[src/rtl/bram_arbiter.sv]
// Two-port arbiter in front of a single-port BRAM with registered read data.
// Default round-robin; define BRAM_ARB_FIXED_PRIO_EN for fixed priority with anti-starvation.
module bram_arbiter #(
    parameter int ADDR_WIDTH = 12,
    parameter int DATA_WIDTH = 32
) (
    input  logic                  i_clk,
    input  logic                  i_rst,
    input  logic                  i_req0,
    input  logic                  i_req1,
    input  logic                  i_we0,
    input  logic                  i_we1,
    input  logic [ADDR_WIDTH-1:0] i_addr0,
    input  logic [ADDR_WIDTH-1:0] i_addr1,
    input  logic [DATA_WIDTH-1:0] i_wdata0,
    input  logic [DATA_WIDTH-1:0] i_wdata1,
    input  logic [2:0]            i_subaddr0,
    input  logic [2:0]            i_subaddr1,
    output logic                  o_ack0,
    output logic                  o_ack1,
    output logic                  o_rvalid0,
    output logic                  o_rvalid1,
    output logic [DATA_WIDTH-1:0] o_rdata0,
    output logic [DATA_WIDTH-1:0] o_rdata1,
    output logic [ADDR_WIDTH-1:0] o_mem_addr,
    output logic [DATA_WIDTH-1:0] o_mem_wdata,
    output logic                  o_mem_we,
    output logic [2:0]            o_mem_wr_subaddr,
    input  logic [DATA_WIDTH-1:0] i_mem_rdata
);

    logic                  grant0, grant1;
    logic [3:0]            wait_cnt0, wait_cnt1;
    logic                  rd_pend0, rd_pend1;
    logic [DATA_WIDTH-1:0] rdata_q0, rdata_q1;
    logic [ADDR_WIDTH-1:0] addr_q;
    logic                  unused_wait;

    assign unused_wait = ^{wait_cnt0, wait_cnt1};

`ifndef BRAM_ARB_FIXED_PRIO_EN
    logic last_grant;

    always_ff @(posedge i_clk or posedge i_rst) begin
        if (i_rst) begin
            last_grant <= 1'b1;
        end else if (grant0 || grant1) begin
            last_grant <= grant1;
        end
    end
`endif

    always_comb begin
        grant0 = 1'b0;
        grant1 = 1'b0;
        if (!i_rst) begin
            if (i_req0 && i_req1) begin
`ifdef BRAM_ARB_FIXED_PRIO_EN
                // a starved port 1 takes one turn, then its counter clears
                if (wait_cnt1 == 4'd15) grant1 = 1'b1;
                else                    grant0 = 1'b1;
`else
                if (last_grant) grant0 = 1'b1;
                else            grant1 = 1'b1;
`endif
            end else begin
                grant0 = i_req0;
                grant1 = i_req1;
            end
        end
    end

    assign o_ack0           = grant0;
    assign o_ack1           = grant1;
    assign o_mem_we         = (grant0 & i_we0) | (grant1 & i_we1);
    assign o_mem_addr       = grant1 ? i_addr1 : (grant0 ? i_addr0 : addr_q);
    assign o_mem_wdata      = grant1 ? i_wdata1 : i_wdata0;
    assign o_mem_wr_subaddr = grant1 ? i_subaddr1 : i_subaddr0;

    // RAM data arrives the cycle after the address; hold it once captured
    assign o_rvalid0 = rd_pend0;
    assign o_rvalid1 = rd_pend1;
    assign o_rdata0  = rd_pend0 ? i_mem_rdata : rdata_q0;
    assign o_rdata1  = rd_pend1 ? i_mem_rdata : rdata_q1;

    always_ff @(posedge i_clk or posedge i_rst) begin
        if (i_rst) begin
            addr_q   <= '0;
            rd_pend0 <= 1'b0;
            rd_pend1 <= 1'b0;
            rdata_q0 <= '0;
            rdata_q1 <= '0;
        end else begin
            if (grant0 || grant1) addr_q <= o_mem_addr;
            rd_pend0 <= grant0 & ~i_we0;
            rd_pend1 <= grant1 & ~i_we1;
            if (rd_pend0) rdata_q0 <= i_mem_rdata;
            if (rd_pend1) rdata_q1 <= i_mem_rdata;
        end
    end

    always_ff @(posedge i_clk or posedge i_rst) begin
        if (i_rst) begin
            wait_cnt0 <= 4'd0;
            wait_cnt1 <= 4'd0;
        end else begin
            if (grant0)                           wait_cnt0 <= 4'd0;
            else if (i_req0 && wait_cnt0 != 4'hf) wait_cnt0 <= wait_cnt0 + 4'd1;
            if (grant1)                           wait_cnt1 <= 4'd0;
            else if (i_req1 && wait_cnt1 != 4'hf) wait_cnt1 <= wait_cnt1 + 4'd1;
        end
    end

endmodule

[config.mk]
export PLATFORM = ihp-sg13g2
export DESIGN_NAME = bram_arbiter
export DESIGN_NICKNAME = d
export VERILOG_FILES = /design/src/rtl/bram_arbiter.sv
export SDC_FILE = /design/constraint.sdc
export NUM_CORES = 1
export LEC_CHECK = 0
export ABC_AREA = 1
export BUFFER_PORTS_ARGS = -buffer_cell sg13g2_buf_2
export CAP_MARGIN = 20
export CORE_ASPECT_RATIO = 2
export CORE_MARGIN = 25
export CORE_UTILIZATION = 40
export DETAILED_ROUTE_END_ITERATION = 10
export GPL_ROUTABILITY_DRIVEN = 0
export MAX_ROUTING_LAYER = Metal4
export PLACE_DENSITY = 0.73
export SYNTH_ARGS = -nofsm -noshare
export SYNTH_HDL_FRONTEND = slang
export SYNTH_SLANG_ARGS = --single-unit
[constraint.sdc]
create_clock -name i_clk -period 6 [get_ports i_clk]
set_input_delay 0.9 -clock i_clk [delete_from_list [all_inputs] [get_ports i_clk]]
set_output_delay 0.9 -clock i_clk [all_outputs]
set_load 0.1 [all_outputs]
==> impl_results.md, run 1 <==
* Vias in the first global route at 3597
* Worst path bufs/invs at 8
* Setup repair bufs after CTS at 0
* Post-Route WL at 20.0 mm
* Reg2reg setup slack at 4.87 ns
* Max cap viols at 0
* Startpoint types: input port
* Worst R2R Start: o_rvalid0
* Final period utilization at 57.4%
* Syn Inst Count at 350
* Worst r2r dst: rdata_q0[6]
* H-Tree Level Count at 4
* Synthesized net count at 482
* Initial antenna violation count at 0
* Die H at 233 µm
* Row cnt at 48
* YS warnings at 1
* Synthesized area at 0.00671 mm²
* Metal4 Use GR at 0%
* Hold Fails Final Rpt at 0
* LEAKAGE at 500 nW
* Gr usage total at 11.3%
* Clock sink count at 79
* Dpl hpwl at 17.3 mm
* Critical path cell sequence: buf_2 > nand2_2 > nand2_1 > buf_1 > buf_1 > buf_1 > buf_1 > buf_1 > buf_1 > nand2_1 > o21ai_1 > buf_2
* Worst R2R Path Depth at 3
* Avg Vias per Cell at 5.29
* Ports at 248
* Post-route DRC violation count at 0
* Failing checks: max-fanout violations
* Sequential area share after synthesis at 57.6%
* Hold_sp: rdata_q0[22]
* Layout Skew at 0.00250 ns
* Slew Limit Fails at 0
* Port Buffers at 247
* Worst-margin pin slew at 0.252 ns
* Yosys cell types at 14
* Dominant cell type by area after synthesis: dfrbpq_1
* Root Buffer: buf_8
* TNS Setup at 0 ns
* Post-CTS Hold Fix Bufs at 0
* Final Critical Period at 3.44 ns
* Core box area at 0.0165 mm²
* Vias at 3335
* Final setup fails at 0
* Power Density at 229 mW/mm²
* Setup crit end kind: primary output
* CTS tree: done
* FMAX at 0.290 GHz
* Max-fanout violation count at 1
* Commonest cells after routing, fill and taps aside: buf_2 (247), dfrbpq_1 (79), mux2_1 (64)
* Slowest CP cell: buf_2
* Metal3 Usage GRT at 17.3%
* Synthesized area per cell at 19.2 µm²
* Initial Utilization at 40.8%
* Worst hold path class: reg2reg
* Tapcells at 0
* Metal2 usage at 14.9%
* Unrepaired setup endpoints after global routing: false
* Chip width at 142 µm
* Worst EP arrival at 2.54 ns
* Data required, critical path at 5.10 ns
* Fillers at 853
* CP delay by family, top: buffers and inverters
* Status: complete, but fails checks
* Most Used Layer, Global Route: Metal3
* Worst Path Max Fanout at 8
* Cell repeated most along the worst path: buf_1
* Worst-path clk slew at 0.03 ns
* Global route overflow at 0
* Seq cells post-synth at 79
* Post-route antenna net violation count at 0
* Overall Power at 2.24 mW
* Drt pass-1 iters at 5
* Crit path largest cell delay at 0.24 ns
* Largest net degree at the start of global routing at 17
* Initial drt markers at 111
* Die Area at 0.0330 mm²
* CTS max path bufs at 2
* Post-layout util at 59.3%
* First-pass GRT wire length at 27.8 mm
* Worst-skew pair later-pin latency at 0.29 ns
* TritonCTS Buffers at 17
* Most common cell after layout, fill and taps aside: buf_2
* Area contributors post-synth: dfrbpq_1 (58%), mux2_1 (17%), nand3_1 (8.1%)
* Hold EP: rdata_q0[22]
* VDD IR-drop max at 1.55 mV
* Share of Yosys cell area claimed by the top area cell type at 57.6%
* CP Class: in2out
* Slew HR at 89.9%
* CTS resizes at 0
* Ant diodes at 0
* Hold depth at 1
* Layout cell share with drive strength beyond 1 at 42.2%
* Fin nets at 764
* Syn-to-layout area delta at 45.4%
* DR WL/cell at 31.7 µm
[metal layers]
metal   vias to the layer above  wire [µm]
Metal2                     1488       7450
Metal4                        0        333
Metal1                     1798          -
Metal3                       49      12200
Metal5                        -          0
[Yosys cell counts]
cell type / count
nor2_2: 1
o21ai_1: 36
nand2_1: 40
mux2_1: 64
buf_4: 7
a21o_1: 1
inv_1: 42
buf_1: 6
dfrbpq_1: 79
buf_2: 9
nand2_2: 1
nand3_1: 60
nor3_1: 1
nor2_1: 3
[flip-flops by register name, summed over array words and instances, names as in the netlist]
| name | flops |
|---|---|
| last_grant | 1 |
| rdata_q1 | 32 |
| addr_q | 12 |
| o_rvalid1 | 1 |
| rdata_q0 | 32 |
| o_rvalid0 | 1 |
[report_power, final]
part / internal, mW / switching [mW]
Sequential: 0.863 / 0.0189
Combinational: 0.167 / 0.627
Clock: 0.399 / 0.161
[logic make-up after synthesis]
kind of cell,Yosys count,synth area share (%)
multiplexers,64,17.3
buffers and inverters,64,6.78
AO/OA/AOI/OAI,37,5.05
flip-flops,79,57.6
AND/OR/NAND/NOR,106,13.2
[final cells by class]
type / instances / area, µm² / area share (%)
repair buffers: 285 / 2520 / 25.8
clock buffers: 17 / 749 / 7.68
clock inverters: 1 / 5.44 / 0.0558
multi-input cells: 207 / 2390 / 24.5
flip-flops and latches: 79 / 3870 / 39.7
inverters: 42 / 229 / 2.34
[per-stage QoR]
stage	std cells	instance area [µm²]	worst slack (ns)	hold slack (ns)
3_5_place_dp	613	9000	2.59	0.311
3_3_place_gp	613	9000	2.65	0.310
2_1_floorplan	350	6710	1.36	0.295
6_report	631	9760	2.56	0.317
5_1_grt	631	9760	2.41	0.326
4_1_cts	631	9760	2.58	0.321
[worst max path at each step]
stage                           endpoint  cells after the start    from  slack (ns)
after floorplan                 o_mem_we                      5   i_rst        1.36
after global placement    o_mem_wdata[7]                     12  i_req0        2.65
after detailed placement  o_mem_wdata[7]                     12  i_req0        2.59
after CTS                 o_mem_wdata[7]                     12  i_req0        2.58
after global routing      o_mem_wdata[7]                     12  i_req0        2.41
final                     o_mem_wdata[7]                     12  i_req0        2.56
Power figures use the tool's default switching activity.
==> run 2: changes to the inputs <==
Clock period 6 ns to 3.3 ns, I/O delays scaled along.
==> impl_results.md, run 2 (synthesis results as in run 1) <==
* Status: complete, but fails checks
* Failing checks: max-fanout violations
* CTS resizes at 0
* Post-route DRC violation count at 0
* Layout Skew at 0.00445 ns
* Global route overflow at 0
* Row cnt at 48
* Critical path cell sequence: buf_2 > inv_1 > nor2_2 > nand2_1 > buf_1 > buf_1 > buf_1 > o21ai_1 > buf_2
* Slew Limit Fails at 0
* Cell repeated most along the worst path: buf_1
* Metal4 Use GR at 0%
* CTS max path bufs at 2
* Metal2 usage at 14.8%
* Drt pass-1 iters at 4
* TritonCTS Buffers at 17
* Die Area at 0.0330 mm²
* Gate power share at 35.5%
* Clock sink count at 79
* DR WL/cell at 31.6 µm
* Worst-skew pair later-pin latency at 0.29 ns
* Internal at 2.60 mW
* Tapcells at 0
* NetSw at 1.47 mW
* Root Buffer: buf_8
* Worst path bufs/invs at 6
* VDD IR-drop max at 5.58 mV
* Post-Route WL at 20.0 mm
* Hold Fails Final Rpt at 0
* Vias in the first global route at 3710
* Sequential fraction of design power at 39.5%
* Worst-margin pin slew at 0.242 ns
* Worst Path Max Fanout at 7
* Worst EP arrival at 1.70 ns
* Multi-input logic area at 0.00239 mm²
* Layout cell share with drive strength beyond 1 at 42.3%
* Largest net degree at the start of global routing at 17
* TNS Setup at 0 ns
* Fin nets at 764
* Setup repair bufs after CTS at 0
* Largest regs: rdata_q0: 32 flops, rdata_q1: 32 flops, addr_q: 12 flops
* Worst-path clk slew at 0.03 ns
* Initial drt markers at 144
* Initial Utilization at 40.8%
* Final period utilization at 66.6%
* Commonest cells after routing, fill and taps aside: buf_2 (247), dfrbpq_1 (79), mux2_1 (64)
* Max-fanout violation count at 1
* Seq. cell area at 0.00387 mm²
* Crit path largest cell delay at 0.24 ns
* Switch share at 36.1%
* Post-CTS Hold Fix Bufs at 0
* Power Density at 417 mW/mm²
* Chip width at 142 µm
* Most Used Layer, Global Route: Metal3
* Worst hold path class: reg2reg
* LEAKAGE at 499 nW
* Port Buffers at 247
* Unrepaired setup endpoints after global routing: false
* FMAX at 0.455 GHz
* Metal3 Usage GRT at 17.8%
* Slew HR at 90.4%
* Ports at 248
* CTS tree: done
* Placed cell count at 613
* Max cap viols at 0
* Post-route antenna net violation count at 0
* Die H at 233 µm
* First-pass GRT wire length at 28.3 mm
* Vias at 3328
* Dpl hpwl at 17.0 mm
* Clock network fraction of total power at 25.1%
* Ant diodes at 0
* Startpoint types: input port
* H-Tree Level Count at 4
* Most common cell after layout, fill and taps aside: buf_2
* Slowest CP cell: buf_2
* Fillers at 860
* Initial antenna violation count at 0
* CP delay by family, top: buffers and inverters
* CP Class: in2out
* Final setup fails at 0
* Syn-to-layout area delta at 45.4%
* Core box area at 0.0165 mm²
* Gr usage total at 11.5%
* Final Critical Period at 2.20 ns
* Data required, critical path at 2.80 ns
* Setup crit end kind: primary output
* Non-Filler Instances at 631
* Avg Vias per Cell at 5.27
[run 2: layout make-up]
| class | instances | share of cell area [%] |
|---|---|---|
| Timing Repair Buffer | 285 | 25.8 |
| Sequential cell | 79 | 39.7 |
| Clock inverter | 1 | 0.0558 |
| Multi-Input combinational cell | 207 | 24.5 |
| Clock buffer | 17 | 7.68 |
| Inverter | 42 | 2.36 |
[run 2: routing by layer]
metal   wire, µm  vias up
Metal5         0        -
Metal4       309        0
Metal3     12300       49
Metal2      7360     1479
Metal1         -     1800
[run 2: power groups by stage]
| stage | registers (mW) | logic (mW) | clock network [mW] |
|---|---|---|---|
| finish | 1.61 | 1.44 | 1.02 |
| global route | 1.62 | 1.50 | 1.07 |
| CTS | 1.61 | 1.45 | 1.04 |
| detailed placement | 1.62 | 1.44 | 0 |
| global placement | 1.61 | 1.44 | 0 |
| floorplan | 1.61 | 1.13 | 0 |
[run 2: metrics by stage]
stage / total power [mW] / instance area [µm²] / worst slack, ns / utilization, % / hold WS, ns
6_report: 4.07 / 9760 / 1.10 / 59.3 / 0.316
5_1_grt: 4.19 / 9760 / 0.966 / 59.3 / 0.325
4_1_cts: 4.09 / 9760 / 1.10 / 59.3 / 0.320
3_5_place_dp: 3.06 / 9000 / 1.11 / 54.7 / 0.312
3_3_place_gp: 3.05 / 9000 / 1.16 / 54.7 / 0.310
2_1_floorplan: 2.74 / 6720 / 0.169 / - / 0.295
[run 2: worst paths after layout]
kind	start	end	slack, ns	cells past startpoint
max	i_req1	o_mem_wdata[15]	1.10	9
min	rdata_q0[23]	rdata_q0[23]	0.32	1
max reg2reg	o_rvalid1	rdata_q1[15]	2.18	3
min reg2reg	rdata_q0[23]	rdata_q0[23]	0.32	1
max in group asynchronous	i_rst	rdata_q1[28]	1.88	6
min in group asynchronous	i_rst	rdata_q1[15]	0.47	2
==> run 3: changes to the inputs <==
Settings changed: ABC_AREA 1 to 0.
Clock period 3.3 ns to 2.2 ns, I/O delays scaled along.
==> impl_results.md, run 3 <==
* Status: complete, but fails checks
* Failing checks: max-fanout violations
* Top FF cell, synth: dfrbpq_1
* DRT Metal2 WL at 10.5 mm
* Worst EP arrival at 1.69 ns
* Initial Utilization at 41.1%
* YS warnings at 1
* Reg2reg setup slack at 1.08 ns
* CP Class: reg2out
* Most common cell after layout, fill and taps aside: buf_2
* Worst-margin pin slew at 0.255 ns
* Setup repair bufs after CTS at 0
* Vias in the first global route at 3477
* Tapcells at 0
* CTS tree: done
* NetSw at 2.09 mW
* Share of Yosys cell area claimed by the top area cell type at 59.0%
* Synthesized area at 0.00656 mm²
* Post-route antenna net violation count at 0
* Ports at 248
* Port Buffers at 247
* Hold EP: o_rvalid0
* Max-fanout violation count at 1
* Commonest cells after routing, fill and taps aside: buf_2 (215), mux2_1 (99), dfrbpq_1 (79)
* Seq cells post-synth at 79
* Syn-to-layout area delta at 66.0%
* Post-synth top cells: mux2_1 (99), dfrbpq_1 (79), nand3_1 (50)
* Startpoint types: flop
* CTS max path bufs at 2
* Row cnt at 47
* Synthesized net count at 404
* Avg Vias per Cell at 5.68
* Dpl ws at 0.265 ns
* Fin nets at 687
* Dominant cell type by area after synthesis: dfrbpq_1
* Initial drt markers at 174
* Hold_sp: i_we0
* Gate power share at 36.0%
* Seq. cell area at 0.00387 mm²
* Root Buffer: buf_8
* Multi-input logic area at 0.00247 mm²
* Hold depth at 2
* DR WL/cell at 38.3 µm
* Setup crit end kind: primary output
* LEAKAGE at 442 nW
* Dpl hpwl at 18.4 mm
* Largest net degree at the start of global routing at 17
* Slew HR at 89.8%
* Layout Skew at 0.00553 ns
* Die H at 231 µm
* Final setup fails at 0
* Die Area at 0.0325 mm²
* Final period utilization at 91.9%
* Slew Limit Fails at 0
* Fillers at 704
* TritonCTS Buffers at 17
* Placed cell count at 536
* Worst-skew pair later-pin latency at 0.29 ns
* Unrepaired setup endpoints after global routing: false
* WL Metal4 at 371 µm
* Vias at 3147
* Syn Inst Count at 272
* Ant diodes at 0
* Post-route DRC violation count at 0
* Layout cell share with drive strength beyond 1 at 48.7%
* Global route overflow at 0
* Synthesized area per cell at 24.1 µm²
* Hold Fails Final Rpt at 0
* Chip width at 141 µm
* Sequential fraction of design power at 39.0%
* Internal at 4.01 mW
* Initial antenna violation count at 0
* Clock sink count at 79
* Worst-path clk slew at 0.03 ns
* Data required, critical path at 1.87 ns
* Worst hold path class: in2reg
* Switch share at 34.2%
* Worst Path Max Fanout at 8
* FMAX at 0.495 GHz
* TNS Setup at 0 ns
* DR WL Metal3 at 10.3 mm
* Worst R2R Path Depth at 4
* Drt pass-1 iters at 4
* Gr usage total at 12.3%
* Final Critical Period at 2.02 ns
* Post-CTS Hold Fix Bufs at 0
* Max cap viols at 0
* Post-Route WL at 21.2 mm
* CTS resizes at 0
* Area contributors post-synth: dfrbpq_1 (59%), mux2_1 (27%), nand3_1 (6.9%)
* Core box area at 0.0159 mm²
* H-Tree Level Count at 4
* VDD IR-drop max at 3.54 mV
* Count leader, synth: mux2_1
* Power Density at 560 mW/mm²
* Worst R2R Start: last_grant
* Top routing layer in use: Metal4
* First-pass GRT wire length at 30.0 mm
* Worst r2r dst: o_rvalid1
* Sequential area share after synthesis at 59.0%
* Min setup slack post-route at 0.178 ns
* Largest regs: rdata_q0: 32 flops, rdata_q1: 32 flops, addr_q: 12 flops
* Yosys cell types at 15
* Non-Filler Instances at 554
* Clock network fraction of total power at 25.0%
-- run 3: layout make-up --
type	instances	share of cell area, %
sequential	79	35.5
timing repair buffer	283	34.8
multi-input combinational	173	22.7
clock buffer	17	6.88
clock inverter	1	0.0500
inverter	1	0.0500
-- run 3: worst max path at each step --
stage | startpoint | end
2_1_floorplan | i_rst | addr_q[0]
3_3_place_gp | i_req1 | o_mem_wdata[8]
3_5_place_dp | i_req1 | o_mem_wdata[9]
4_1_cts | last_grant | o_mem_wdata[9]
5_1_grt | last_grant | o_mem_wdata[9]
6_report | last_grant | o_mem_wdata[9]
-- run 3: through the flow --
step	util, %	instance area (µm²)	total power, mW	hold slack, ns
floorplan	-	6560	3.95	0.285
global placement	63.6	10100	4.56	0.310
detailed placement	63.6	10100	4.60	0.311
CTS	68.3	10900	6.14	0.148
global route	68.3	10900	6.26	0.142
finish	68.3	10900	6.10	0.165
-- run 3: layer usage --
layer | vias up | track usage (%)
Metal5 | - | -
Metal4 | 0 | 0.280
Metal3 | 49 | 14.7
Metal2 | 1483 | 21.1
Metal1 | 1615 | -
-- run 3: power by group through the flow --
stage	logic, mW	clock network, mW	registers (mW)
floorplan	1.57	0	2.38
global route	2.26	1.61	2.39
global placement	2.18	0	2.38
detailed placement	2.20	0	2.39
CTS	2.21	1.55	2.38
finish	2.20	1.53	2.38
-- run 3: logic make-up after synthesis --
kind of cell / after synthesis / share of synthesized area [%]
mux: 99 / 27.4
compound gates: 13 / 1.80
buf+inv: 20 / 3.37
simple gates: 61 / 8.46
flops: 79 / 59.0
-- run 3: critical path, cell delays in order, from the launching register on --
cell and delay [ns]:
dfrbpq_1 0.20, nand2b_1 0.16, and2_1 0.23, buf_2 0.20, buf_1 0.24, mux2_1 0.26
buf_16 0.11
